==> config.mk <==
export PLATFORM = asap7
export DESIGN_NAME = seven_seg_round_decoder
export DESIGN_NICKNAME = d
export VERILOG_FILES = /design/src/rtl/seg_pkg.sv /design/src/rtl/seg_digit_decode.sv /design/src/rtl/seven_seg_round_decoder.sv
export SDC_FILE = /design/constraint.sdc
export NUM_CORES = 1
export LEC_CHECK = 0
export BUFFER_PORTS_ARGS = -buffer_cell BUFx2_ASAP7_75t_R
export CORE_MARGIN = 1.5
export CORE_UTILIZATION = 60
export CORNER = BC
export DETAILED_ROUTE_END_ITERATION = 8
export HOLD_SLACK_MARGIN = 5.0
export PLACE_DENSITY = 0.93
export SKIP_CTS_REPAIR_TIMING = 1
export SLEW_MARGIN = 20
export SYNTH_ARGS = -nofsm -noshare
export SYNTH_HDL_FRONTEND = slang
export SYNTH_SLANG_ARGS = --single-unit
==> constraint.sdc <==
# times in ps, capacitances in fF
create_clock -name clk -period 450 [get_ports clk]
set_clock_uncertainty 15 [all_clocks]
set_input_delay 67.5 -clock clk [delete_from_list [all_inputs] [get_ports clk]]
set_output_delay 67.5 -clock clk [all_outputs]
set_load 0.5 [all_outputs]
==> src/rtl/seg_pkg.sv <==
// seg_pkg: segment pattern constants, decoder state type and round-range limit
package seg_pkg;
  localparam logic [0:6] SEG_0    = 7'b0000001;
  localparam logic [0:6] SEG_1    = 7'b1001111;
  localparam logic [0:6] SEG_2    = 7'b0010010;
  localparam logic [0:6] SEG_3    = 7'b0000110;
  localparam logic [0:6] SEG_4    = 7'b1001100;
  localparam logic [0:6] SEG_5    = 7'b0100100;
  localparam logic [0:6] SEG_6    = 7'b0100000;
  localparam logic [0:6] SEG_7    = 7'b0001111;
  localparam logic [0:6] SEG_8    = 7'b0000000;
  localparam logic [0:6] SEG_9    = 7'b0001100;
  localparam logic [0:6] SEG_DASH = 7'b1111110;
  localparam logic [9:0] ROUND_MAX = 10'd100;
  typedef enum logic [2:0] {IDLE, DIG2, DIG1, DIG0, DONE} state_t;
endpackage

==> src/rtl/seg_digit_decode.sv <==
// seg_digit_decode: active-low 7-segment pattern (bit0=a..bit6=g) to digit
// pat in [0:6]; digit out [3:0] (0 when not a digit); is_digit, is_dash out.
module seg_digit_decode
  import seg_pkg::*;
(
  input  logic [0:6] pat,
  output logic [3:0] digit,
  output logic       is_digit,
  output logic       is_dash
);
  always_comb begin
    digit = 4'd0;
    is_digit = 1'b1;
    is_dash = 1'b0;
    case (pat)
      SEG_0: digit = 4'd0;
      SEG_1: digit = 4'd1;
      SEG_2: digit = 4'd2;
      SEG_3: digit = 4'd3;
      SEG_4: digit = 4'd4;
      SEG_5: digit = 4'd5;
      SEG_6: digit = 4'd6;
      SEG_7: digit = 4'd7;
      SEG_8: digit = 4'd8;
      SEG_9: digit = 4'd9;
      SEG_DASH: begin
        is_digit = 1'b0;
        is_dash = 1'b1;
      end
      default: is_digit = 1'b0;
    endcase
  end
endmodule

==> src/rtl/seven_seg_round_decoder.sv <==
// seven_seg_round_decoder: reads back the 3-digit round display as a binary value
// clk, rst (async active-high); start captures display2/1/0 (hundreds/tens/units,
// active-low a..g); busy while not IDLE; out_valid/out_ready handshake for
// value[9:0] and err[1:0] (bit0 invalid pattern, bit1 dash or range violation).
// Optional macro SEG_DEC_RANGE_CHECK_EN: results above ROUND_MAX flag err bit1.
module seven_seg_round_decoder
  import seg_pkg::*;
(
  input  logic       clk,
  input  logic       rst,
  input  logic       start,
  input  logic [0:6] display0,
  input  logic [0:6] display1,
  input  logic [0:6] display2,
  output logic       busy,
  output logic       out_valid,
  input  logic       out_ready,
  output logic [9:0] value,
  output logic [1:0] err
);
  state_t state_q, state_d;
  logic [0:6] cap0_q, cap0_d, cap1_q, cap1_d, cap2_q, cap2_d, pat;
  logic [13:0] acc_q, acc_d, acc_next;
  logic [1:0] acc_err_q, acc_err_d, dig_err, fin_err, err_q, err_d;
  logic [9:0] value_q, value_d;
  logic valid_q, valid_d, is_digit, is_dash;
  logic [3:0] digit;
  seg_digit_decode u_dec (.pat(pat), .digit(digit), .is_digit(is_digit), .is_dash(is_dash));
  assign pat = state_q == DIG2 ? cap2_q : state_q == DIG1 ? cap1_q : cap0_q;
  assign acc_next = acc_q * 14'd10 + {10'd0, is_digit ? digit : 4'd0};
  assign dig_err = acc_err_q | {is_dash, ~is_digit & ~is_dash};
`ifdef SEG_DEC_RANGE_CHECK_EN
  assign fin_err = dig_err | {acc_next > {4'd0, ROUND_MAX}, 1'b0};
`else
  assign fin_err = dig_err;
`endif
  always_comb begin
    state_d = state_q;
    cap0_d = cap0_q;
    cap1_d = cap1_q;
    cap2_d = cap2_q;
    acc_d = acc_q;
    acc_err_d = acc_err_q;
    value_d = value_q;
    err_d = err_q;
    valid_d = valid_q;
    case (state_q)
      IDLE: if (start) begin
        cap0_d = display0;
        cap1_d = display1;
        cap2_d = display2;
        acc_d = '0;
        acc_err_d = '0;
        state_d = DIG2;
      end
      DIG2, DIG1: begin
        acc_d = acc_next;
        acc_err_d = dig_err;
        state_d = state_q == DIG2 ? DIG1 : DIG0;
      end
      DIG0: begin
        acc_d = acc_next;
        acc_err_d = fin_err;
        value_d = |fin_err ? 10'd0 : acc_next[9:0];
        err_d = fin_err;
        valid_d = 1'b1;
        state_d = DONE;
      end
      DONE: if (out_ready) begin
        valid_d = 1'b0;
        state_d = IDLE;
      end
      default: state_d = IDLE;
    endcase
  end
  always_ff @(posedge clk or posedge rst) begin
    if (rst) begin
      state_q <= IDLE;
      cap0_q <= '0;
      cap1_q <= '0;
      cap2_q <= '0;
      acc_q <= '0;
      acc_err_q <= '0;
      value_q <= '0;
      err_q <= '0;
      valid_q <= 1'b0;
    end else begin
      state_q <= state_d;
      cap0_q <= cap0_d;
      cap1_q <= cap1_d;
      cap2_q <= cap2_d;
      acc_q <= acc_d;
      acc_err_q <= acc_err_d;
      value_q <= value_d;
      err_q <= err_d;
      valid_q <= valid_d;
    end
  end
  assign busy = state_q != IDLE;
  assign out_valid = valid_q;
  assign value = value_q;
  assign err = err_q;
endmodule

======== Yosys cells after proc, flatten, opt, wreduce, memory -nomap -nowiden ========
Index checks and enable logic that the tools add are counted.
cells by class
  $add $sub $neg .......................... 1
  multipliers ............................. 1
  eq/ne operators ......................... 16
  multiplexer cells ....................... 17
  bitwise operators ....................... 4
  reduce and logical (&&, ||, !) cells .... 13
operators by type and width
  kind                     count
  $pmux W4 S9              1
  $pmux W14 S2             1
  $eq A7 B7 Y1 const B     3
  $add A14 B4 Y14          1
  $eq A7 B4 Y1 const B     2
  $eq A7 B6 Y1 const B     2
  $mul A14 B3 Y13 const B  1
  $mux W14                 1
  $mux W7                  2
  $pmux W3 S4              1
  $mux W10                 1
  $reduce_or A10 Y1        1
  $reduce_and A2 Y1        4
  $eq A7 B1 Y1 const B     1
  $eq A7 B3 Y1 const B     1
  $eq A7 B5 Y1 const B     1
  $logic_not A7 Y1         1
  $eq A3 B2 Y1 const B     2
  $mux W3                  2
  $mux W1                  4
  $mux W4                  1
  $ne A2 B2 Y1 const B     2
  $pmux W2 S2              1
  $reduce_bool A2 Y1       2
  other kinds (11)         13
word-level totals
  register bits after elaboration ......... 53
  input bits .............................. 25
  output and inout port bits .............. 14
  logic and storage cells ................. 61

======== Logic depth before layout (Yosys ltp) ========
Gate-level depths: netlist of run 1.
  depth in word-level cells ............... 11
  gate-level depth with buffers ........... 16
  gate-level depth less buffers ........... 15

======== Modules after synthesis ========
From an unflattened synthesis of run 1, not the netlist that was laid out.
second synthesis, totals
  cell total of the unflattened synthesis .. 294
  area, all modules ....................... 43.827 um^2
modules (own cells, without submodules)
  module                   times used  cells an instance  area each (um^2)  seq. area each (um^2)
  seven_seg_round_decoder  1           255                40.066            18.196
  seg_digit_decode         1           39                 3.762             0.000

======== Worst setup path before layout of run 1 ========
OpenSTA, ideal clock, no wires.
  kind .................................... register to register
  start ................................... register state_q[1]
  end ..................................... register value_q[9] (netlist: value[9])
  arrival time ............................ 347.9 ps
  required time ........................... 429.3 ps
  slack ................................... 81.4 ps
  stages on the path, launching flop included .. 15
  path buffers ............................ 2
  path through ............................ DFFASRHQNx1 -> BUFx6f -> INVx5 -> OR3x2 -> BUFx6f -> OA22x2 -> AND4x2 -> AND3x2 -> AOI221x1 -> INVx3 -> FAx1 -> MAJx2 -> OR5x1 -> XNOR2x1 -> AO32x1
between the ends
  cells in the longest elaborated chain, start to end .. 11
  elaborated cells between the ends (all ways) .. 28
ends and longest elaborated chain
  element                                                                   RTL line                       source
  from (decl)                                                               seven_seg_round_decoder.sv:21  state_t state_q, state_d;
  from (signal assigned)                                                    seven_seg_round_decoder.sv:88  state_q <= state_d;
  parallel branches: the longest is 11 deep, another holds $add A14 B4 Y14  --
  to (signal assigned)                                                      seven_seg_round_decoder.sv:94  value_q <= value_d;
  to (decl)                                                                 seven_seg_round_decoder.sv:25  logic [9:0] value_q, value_d;
Several ways; the timed one is not identified.
A chain may end at the register's enable or synchronous reset.

======== Final worst setup path of run 1 ========
Same ends and word-level chain as after synthesis.

==> results_dict.tcl, run 1 <==
set metrics [dict create \
    status "finished clean" \
    power.density_nw_per_um2 21300 \
    globalRouteOverflowTotal 0 \
    p_seq_share_pct 26.0 \
    drtIter0Drc 144 \
    hold_violations 0 \
    max_stage_delay_ps 76 \
    cp.arrival_ps 428 \
    fmax_mhz 2410 \
    synth_flop_cell "DFFASRHQNx1" \
    path_clk_slew_ps 34 \
    final_cells 500 \
    dp_worst_setup_slack_ps 43.3 \
    clkPwrFrac_pct 7.0 \
    min_period_over_period_pct 92.2 \
    worstHoldPathType "input pin to flop" \
    worstPathMaxFanout 11 \
    worstSetupPathType "flop to flop" \
    p_leak_uw 0.0299 \
    insertion_delay_ps 43 \
    post_drt_via_cell_ratio 7.21 \
    clock_path_buffers 2 \
    critPathRequiredTime_ps 463 \
    path_buf_inv 2 \
    first_pass_iters 4 \
    track_usage_pct 7.68 \
    ir_drop_mv 5.35 \
    wl_per_cell_um 1.86 \
    final.setup.tns_ps 0 \
    power.internal_uw 643 \
    synth_top_area_cell "DFFASRHQNx1" \
    gp_congestion 0.546 \
    io_pins 39 \
    r2r-start "state_q[1]" \
    fin_crit_ps 415 \
    layout.nets 464 \
    rsz0062_at_grt "false" \
    synth_cells 357 \
    synth_area_um2 50.0 \
    relSlewSlack_pct 64.2 \
    pwr-share-comb_pct 67.0 \
    switching_share_pct 46.2 \
    synth.distinct_cells 43 \
    cts_buffers 5 \
    syn_avg_cell_area_um2 0.140 \
    synth.area.top_cells "DFFASRHQNx1 (36%), OA21x2 (6.1%), NAND2x1 (5.9%), OAI22x1 (4.7%), AND4x1 (3.3%)" \
    cts-root-buf "BUFx2" \
    r2r-end "value[9]" \
    drive_gt1_share_pct 34.3 \
    tightest_slew_ps 115 \
    critPathTopFamily "simple AND/OR/NAND/NOR gates" \
    io_buffers 38 \
    vias 3605 \
    power_switching_uw 553 \
    whs_ps 20.4 \
    cp_slowest_cell "DFFASRHQNx1" \
    async_flop_share_pct 100 \
    min_to "state_q[2]" \
    drv_slew 0 \
    drt-total-wl_um 930 \
    setup_violations 0 \
    htree_levels 2 \
    ys_ff_latch 48 \
    cap_violations 0 \
    synth_top_area_share_pct 36.4 \
    grt_pass1_vias 3294 \
    die_width_um 12.1 \
    initial_core_util_pct 61.9 \
    dp.cells 491 \
    yosysSeqAreaShare_pct 36.4 \
    grt_pass1_wl_um 1540 \
    yosysWarningCount 1 \
    whs_path_depth 3 \
    final.setup.worst_slack_ps 35.2 \
    route.detailed.drc 0 \
    cts.sinks 48 \
    min_from "out_ready" \
    final_core_util_pct 69.5 \
    antenna-diode-count 0 \
    coreArea_um2 80.8 \
    crit_chain "INVx5, OR3x2, OA22x2, AND4x2, AND3x2, AOI221x1, INVx3, FAx1, MAJx2, OR5x1, XNOR2x1, AO32x1" \
    rrSetupSlack_ps 35 \
    dp_hpwl_um 726 \
    die_h_um 12.1 \
    cts_tree "done" \
    cp-start-kind "flop" \
    crit_path_end_kind "flop" \
    area_growth_pct 12.3 \
    fill_cells 404 \
    drtAntennaViolNets 0 \
    dieArea_um2 147 \
    row_count 33 \
    grt_max_degree 49 \
    r2r_cells 12 \
]
==> metal layers <==
metal	wire (um)	track usage, %
M2	307	15.9
M3	497	17.1
M4	91	2.19
M5	32	1.95
M6	0	0
M7	0	0
==> through the flow <==
stage	total power, uW	area [um2]
after global placement	1090	55.1
after CTS	1180	55.8
after detailed placement	1100	55.1
after floorplan	1060	52.1
after global routing	1230	56.2
final	1200	56.2
==> layout make-up <==
cell class	count	area [um2]	share of cell area [%]
clock inverter	1	0.0875	0.156
timing repair buffer	45	3.65	6.49
multi-input combinational	248	27.9	49.6
inverter	38	1.76	3.14
clock buffer	6	0.598	1.06
sequential	48	18.2	32.4
tie	48	2.10	3.74
tap	66	1.92	3.43
==> Yosys cell counts (all sizes together) (2+ instances only) <==
cell type	instances
OR4	6
OAI21	2
AND5	3
AO21	11
NAND2	35
OR2	10
OR3	20
AND4	17
AOI22	3
OA211	9
AO32	10
NOR2	8
OA21	30
DFFASRHQN	48
OA22	7
INV	38
AOI211	3
FA	5
AO22	3
AOI21	6
BUF	22
AND2	10
XOR2	6
OR5	2
XNOR2	11
AND3	10
OAI22	16
OA31	2
==> state kept, by name, indices dropped and copies added (netlist names) <==
signal     flops
cap1_q         7
value         10
state_q        3
acc_err_q      2
out_valid      1
cap2_q         7
acc_q          9
cap0_q         7
err            2
==> worst reg2reg max path: cells and delay by family, from the launching register on <==
| kind | cells | stage delay (ps) |
|---|---|---|
| flops | 1 | 76 |
| xor+xnor | 1 | 11 |
| buf+inv | 2 | 38 |
| compound gates | 3 | 85 |
| simple gates | 4 | 128 |
| fa+ha+maj | 2 | 48 |
==> logic make-up after synthesis <==
kind of cell	after synthesis	synth area share [%]
compound gates	104	25.5
xor+xnor	17	5.48
fa+ha+maj	6	2.30
buf+inv	60	7.84
flops	48	36.4
other cells	1	0.0874
simple gates	121	22.4
==> cell usage in the layout (no fill, tap or decap), drive strengths merged, types with 3 or more instances in the layout <==
| master | count |
|---|---|
| BUF | 51 |
| INV | 39 |
| OR3 | 20 |
| AO21 | 11 |
| AO22 | 3 |
| AOI211 | 3 |
| AND3 | 10 |
| OR2 | 10 |
| DFFASRHQN | 48 |
| XOR2 | 6 |
| XNOR2 | 11 |
| TIEHI | 48 |
| OR4 | 6 |
| OA22 | 7 |
| AND2 | 10 |
| AND5 | 3 |
| OA21 | 30 |
| AO32 | 10 |
| AND4 | 17 |
| OA211 | 9 |
| FA | 5 |
| AOI21 | 6 |
| NAND2 | 35 |
| OAI22 | 16 |
| AOI22 | 3 |
| NOR2 | 8 |
==> worst max path at each step <==
stage / start / end / slack, ps / cells past startpoint
CTS: state_q[1] / value[9] / 38 / 12
global route: state_q[1] / value[9] / 25 / 12
finish: state_q[1] / value[9] / 35 / 12
detailed placement: state_q[1] / value[9] / 43 / 12
floorplan: state_q[1] / value[9] / 81 / 14
global placement: state_q[1] / value[9] / 51 / 12
==> power by group through the flow <==
stage / combinational (uW) / sequential [uW] / clock (uW)
finish: 801 / 311 / 83.9
global route: 828 / 316 / 87.9
global placement: 774 / 314 / 0
CTS: 788 / 311 / 84.0
detailed placement: 786 / 315 / 0
floorplan: 766 / 290 / 0
Power figures use the tool's default switching activity.
==> inputs of run 2 (changes only) <==
--- a/config.mk
+++ b/config.mk
@@ -7,11 +7,11 @@
 export LEC_CHECK = 0
 export BUFFER_PORTS_ARGS = -buffer_cell BUFx2_ASAP7_75t_R
 export CORE_MARGIN = 1.5
-export CORE_UTILIZATION = 60
+export CORE_UTILIZATION = 55
 export CORNER = BC
 export DETAILED_ROUTE_END_ITERATION = 8
 export HOLD_SLACK_MARGIN = 5.0
-export PLACE_DENSITY = 0.93
+export PLACE_DENSITY = 0.88
 export SKIP_CTS_REPAIR_TIMING = 1
 export SLEW_MARGIN = 20
 export SYNTH_ARGS = -nofsm -noshare
==> run 2 against run 1 <==
Net effect: final area shrank 0.31%; combinational power decreased by 0.5%; clock power fell by 17%; global-route usage down 0.40 points; critical path depth unchanged; critical path type unchanged.
==> results_dict.tcl, run 2 (synthesis results as in run 1) <==
set metrics [dict create \
    status "finished clean" \
    worstSetupPathType "flop to flop" \
    grt_pass1_wl_um 1500 \
    dieArea_um2 157 \
    critPathRequiredTime_ps 464 \
    htree_levels 2 \
    drt-total-wl_um 917 \
    critPathTopFamily "compound AO/OA/AOI/OAI gates" \
    rsz0062_at_grt "false" \
    rrSetupSlack_ps 38 \
    io_buffers 38 \
    insertion_delay_ps 42 \
    min_period_over_period_pct 91.6 \
    max_stage_delay_ps 65 \
    cap_violations 0 \
    fin_crit_ps 412 \
    die_h_um 12.5 \
    mostFrequentLayoutCells "DFFASRHQNx1 (48), TIEHIx1 (48), BUFx2 (43)" \
    largest_reg_flops 10 \
    route.detailed.drc 0 \
    crit_path_end_kind "flop" \
    r2r_cells 12 \
    whs_ps 21.3 \
    gp_congestion 0.553 \
    setup_violations 0 \
    area_growth_pct 11.9 \
    worstHoldPathType "input pin to flop" \
    cp-start-kind "flop" \
    final_core_util_pct 64.2 \
    ir_drop_mv 5.45 \
    worstPathMaxFanout 13 \
    cts_buffers 5 \
    drv_slew 0 \
    dp_hpwl_um 714 \
    drtAntennaViolNets 0 \
    antenna-diode-count 0 \
    grt_pass1_vias 3210 \
    cp_slowest_cell "DFFASRHQNx1" \
    globalRouteOverflowTotal 0 \
    cp.arrival_ps 427 \
    dp_worst_setup_slack_ps 43.4 \
    coreArea_um2 87.2 \
    die_width_um 12.5 \
    power.density_nw_per_um2 21000 \
    wl_per_cell_um 1.83 \
    clock_path_buffers 2 \
    layout.nets 464 \
    relSlewSlack_pct 62.5 \
    initial_core_util_pct 57.4 \
    fill_cells 461 \
    multi_input_area_um2 27.9 \
    track_usage_pct 7.27 \
    hold_violations 0 \
    final.setup.tns_ps 0 \
    r2r-start "state_q[1]" \
    tightest_slew_ps 120 \
    min_from "display0[2]" \
    final.setup.worst_slack_ps 37.7 \
    cts.sinks 48 \
    cts_tree "done" \
    fmax_mhz 2430 \
    vias 3582 \
    seqCellArea_um2 18.2 \
    whs_path_depth 2 \
    path_clk_slew_ps 32 \
    p_leak_uw 0.0296 \
    row_count 34 \
    grt_max_degree 49 \
    crit_chain "BUFx3, OA21x2, OA22x2, AND4x2, AND3x2, AOI221x1, INVx3, FAx1, MAJx2, OR5x1, XNOR2x1, AO32x1" \
    post_drt_via_cell_ratio 7.14 \
    drtIter0Drc 137 \
    first_pass_iters 6 \
    min_to "cap0_q[2]" \
    cts-root-buf "BUFx2" \
    path_buf_inv 2 \
    r2r-end "value[9]" \
    io_pins 39 \
    drive_gt1_share_pct 34.3 \
]
run 2: cell count changes in the layout (fill, tap and decap cells not counted):
cell    delta
BUFx6f     +1
BUFx10     -1
INVx4      -1
INVx3      +2
BUFx12     -1
run 2: cell type report:
type | instances | area share [%]
tap | 68 | 3.54
tie | 48 | 3.75
sequential | 48 | 32.5
timing repair buffer | 45 | 6.40
inverter | 38 | 3.15
clock inverter | 2 | 0.260
clock buffer | 5 | 0.651
multi-input combinational | 248 | 49.8
run 2: how the worst max path moves through the flow:
stage	slack, ps	end	startpoint	depth (start not counted)
6_report	38	value[9]	state_q[1]	12
2_1_floorplan	81	value[9]	state_q[1]	14
3_5_place_dp	43	value[9]	state_q[1]	12
3_3_place_gp	48	value[9]	state_q[1]	12
4_1_cts	39	value[9]	state_q[1]	12
5_1_grt	26	value[9]	state_q[1]	12
run 2: routing by layer:
metal	GRT usage [%]	wire [um]	part of all wire [%]	vias up
M1	-	-	-	1364
M2	16.3	314	34	1953
M3	15.4	488	53	240
M4	2.23	100	11	25
M5	1.31	15	1.6	0
M6	0	0	0	0
M7	0	0	0	-
run 2: metrics by stage:
stage | cells | cell area (um2) | total power, uW
floorplan | 404 | 52.1 | 1060
global placement | 493 | 55.1 | 1090
detailed placement | 493 | 55.1 | 1100
CTS | 500 | 55.6 | 1160
global route | 502 | 56.0 | 1210
finish | 502 | 56.0 | 1170
run 2: power by group:
part	total [uW]	switching [uW]	internal, uW
sequential	307	69.9	237
clock	69.7	51.9	17.8
combinational	797	425	372
total	1170	546	627
==> inputs of run 3 (changes only) <==
--- a/config.mk
+++ b/config.mk
@@ -6,12 +6,14 @@
 export NUM_CORES = 1
 export LEC_CHECK = 0
 export BUFFER_PORTS_ARGS = -buffer_cell BUFx2_ASAP7_75t_R
-export CORE_MARGIN = 1.5
-export CORE_UTILIZATION = 55
+export CELL_PAD_IN_SITES_DETAIL_PLACEMENT = 0
+export CELL_PAD_IN_SITES_GLOBAL_PLACEMENT = 2
+export CORE_MARGIN = 1
+export CORE_UTILIZATION = 40
 export CORNER = BC
 export DETAILED_ROUTE_END_ITERATION = 8
 export HOLD_SLACK_MARGIN = 5.0
-export PLACE_DENSITY = 0.88
+export PLACE_DENSITY = 0.92
 export SKIP_CTS_REPAIR_TIMING = 1
 export SLEW_MARGIN = 20
 export SYNTH_ARGS = -nofsm -noshare
==> run 3 against run 2 <==
Net effect: first-iteration DRC count shrank 39%; sequential power is essentially flat; clock-buffer cell count grew 1; worst setup slack lost 6.3 ps; largest power group unchanged.
==> results_dict.tcl, run 3 (synthesis results as in run 1) <==
set metrics [dict create \
    setup_violations 0 \
    mostFrequentLayoutCells "DFFASRHQNx1 (48), TIEHIx1 (48), BUFx2 (38)" \
    drtAntennaViolNets 0 \
    min_period_over_period_pct 93.0 \
    io_pins 39 \
    m3_usage_pct 13.9 \
    cts.sinks 48 \
    worstHoldPathType "input pin to flop" \
    m4_usage_pct 2.17 \
    grt_most_used_layer "M2" \
    cts_buffers 5 \
    critPathRequiredTime_ps 477 \
    vias 3554 \
    gp_congestion 0.606 \
    clock_path_buffers 2 \
    critPathTopFamily "simple AND/OR/NAND/NOR gates" \
    wl_per_cell_um 1.86 \
    drv_slew 0 \
    rsz0062_at_grt "false" \
    fmax_mhz 2390 \
    io_buffers 38 \
    drtIter0Drc 83 \
    layout.nets 465 \
    dieArea_um2 174 \
    dp_hpwl_um 744 \
    track_usage_pct 6.72 \
    tightest_slew_ps 112 \
    post_drt_via_cell_ratio 6.86 \
    crit_path_end_kind "flop" \
    crit_chain "INVx5, OR3x2, OA22x2, AND4x2, AND3x2, AOI221x1, INVx3, FAx1, MAJx2, OR5x1, XNOR2x1, AO32x1" \
    route.detailed.drc 0 \
    dp_worst_setup_slack_ps 36.9 \
    grt_pass1_vias 3285 \
    final.setup.tns_ps 0 \
    max_stage_delay_ps 77 \
    die_h_um 13.2 \
    die_width_um 13.2 \
    hold_violations 0 \
    largest_reg_flops 10 \
    design_area_um2 56.9 \
    first_pass_iters 4 \
    coreArea_um2 123 \
    cp-start-kind "flop" \
    worstSetupPathType "flop to flop" \
    grt_pass1_wl_um 1560 \
    ir_drop_mv 5.21 \
    htree_levels 2 \
    initial_core_util_pct 40.6 \
    r2r-start "state_q[1]" \
    area_growth_pct 13.6 \
    cp_slowest_cell "DFFASRHQNx1" \
    drive_gt1_share_pct 34.6 \
    path_buf_inv 2 \
    grt_max_degree 49 \
    final.setup.worst_slack_ps 31.4 \
    power.density_nw_per_um2 21200 \
    antenna-diode-count 0 \
    wl_m2_um 387 \
    final_core_util_pct 46.2 \
    grtUsagem2_pct 14.9 \
    wl_m3_um 488 \
    worstPathMaxFanout 12 \
    drt-total-wl_um 963 \
    cap_violations 0 \
    worstSetupStartpoint "state_q[1]" \
    dpl_cell_area_um2 55.6 \
    globalRouteOverflowTotal 0 \
    cts_tree "done" \
    cts-root-buf "BUFx4" \
    min_from "display1[3]" \
    fin_crit_ps 419 \
    m4_length_um 62 \
    row_count 41 \
    path_clk_slew_ps 22 \
    cp.arrival_ps 445 \
    status "finished clean" \
    insertion_delay_ps 45 \
    relSlewSlack_pct 64.9 \
    p_leak_uw 0.0300 \
]
## run 3: where the power goes
group	switching, uW	internal (uW)
Clock	54.6	39.9
Sequential	70.2	237
Combinational	427	375
## run 3: layout make-up
class | instances | area [um2]
timing repair buffer | 46 | 3.67
clock buffer | 6 | 0.685
tie | 48 | 2.10
fill | 652 | 66.3
sequential | 48 | 18.2
clock inverter | 2 | 0.175
multi-input combinational | 248 | 27.9
tap | 82 | 2.39
inverter | 38 | 1.76
## run 3: layer usage
metal	vias up	share of wire (%)
M7	-	0
M6	0	0
M5	0	2.6
M4	26	6.4
M3	146	51
M2	2014	40
M1	1368	-
## run 3: stage by stage
step / total power, uW / hold WS [ps] / instances
floorplan: 1060 / 22.3 / 404
global placement: 1100 / 23.8 / 508
detailed placement: 1110 / 24.6 / 508
CTS: 1200 / 18.9 / 516
global route: 1250 / 17.1 / 518
finish: 1200 / 19.3 / 518
## run 3: final timing paths
path,end,slack (ps),cells past startpoint
min in group asynchronous,cap1_q[0],36,3
min,cap1_q[3],19,2
max reg2reg,value[9],31,12
max in group asynchronous,acc_q[1],354,3
min reg2reg,value[1],25,1
max,value[9],31,12
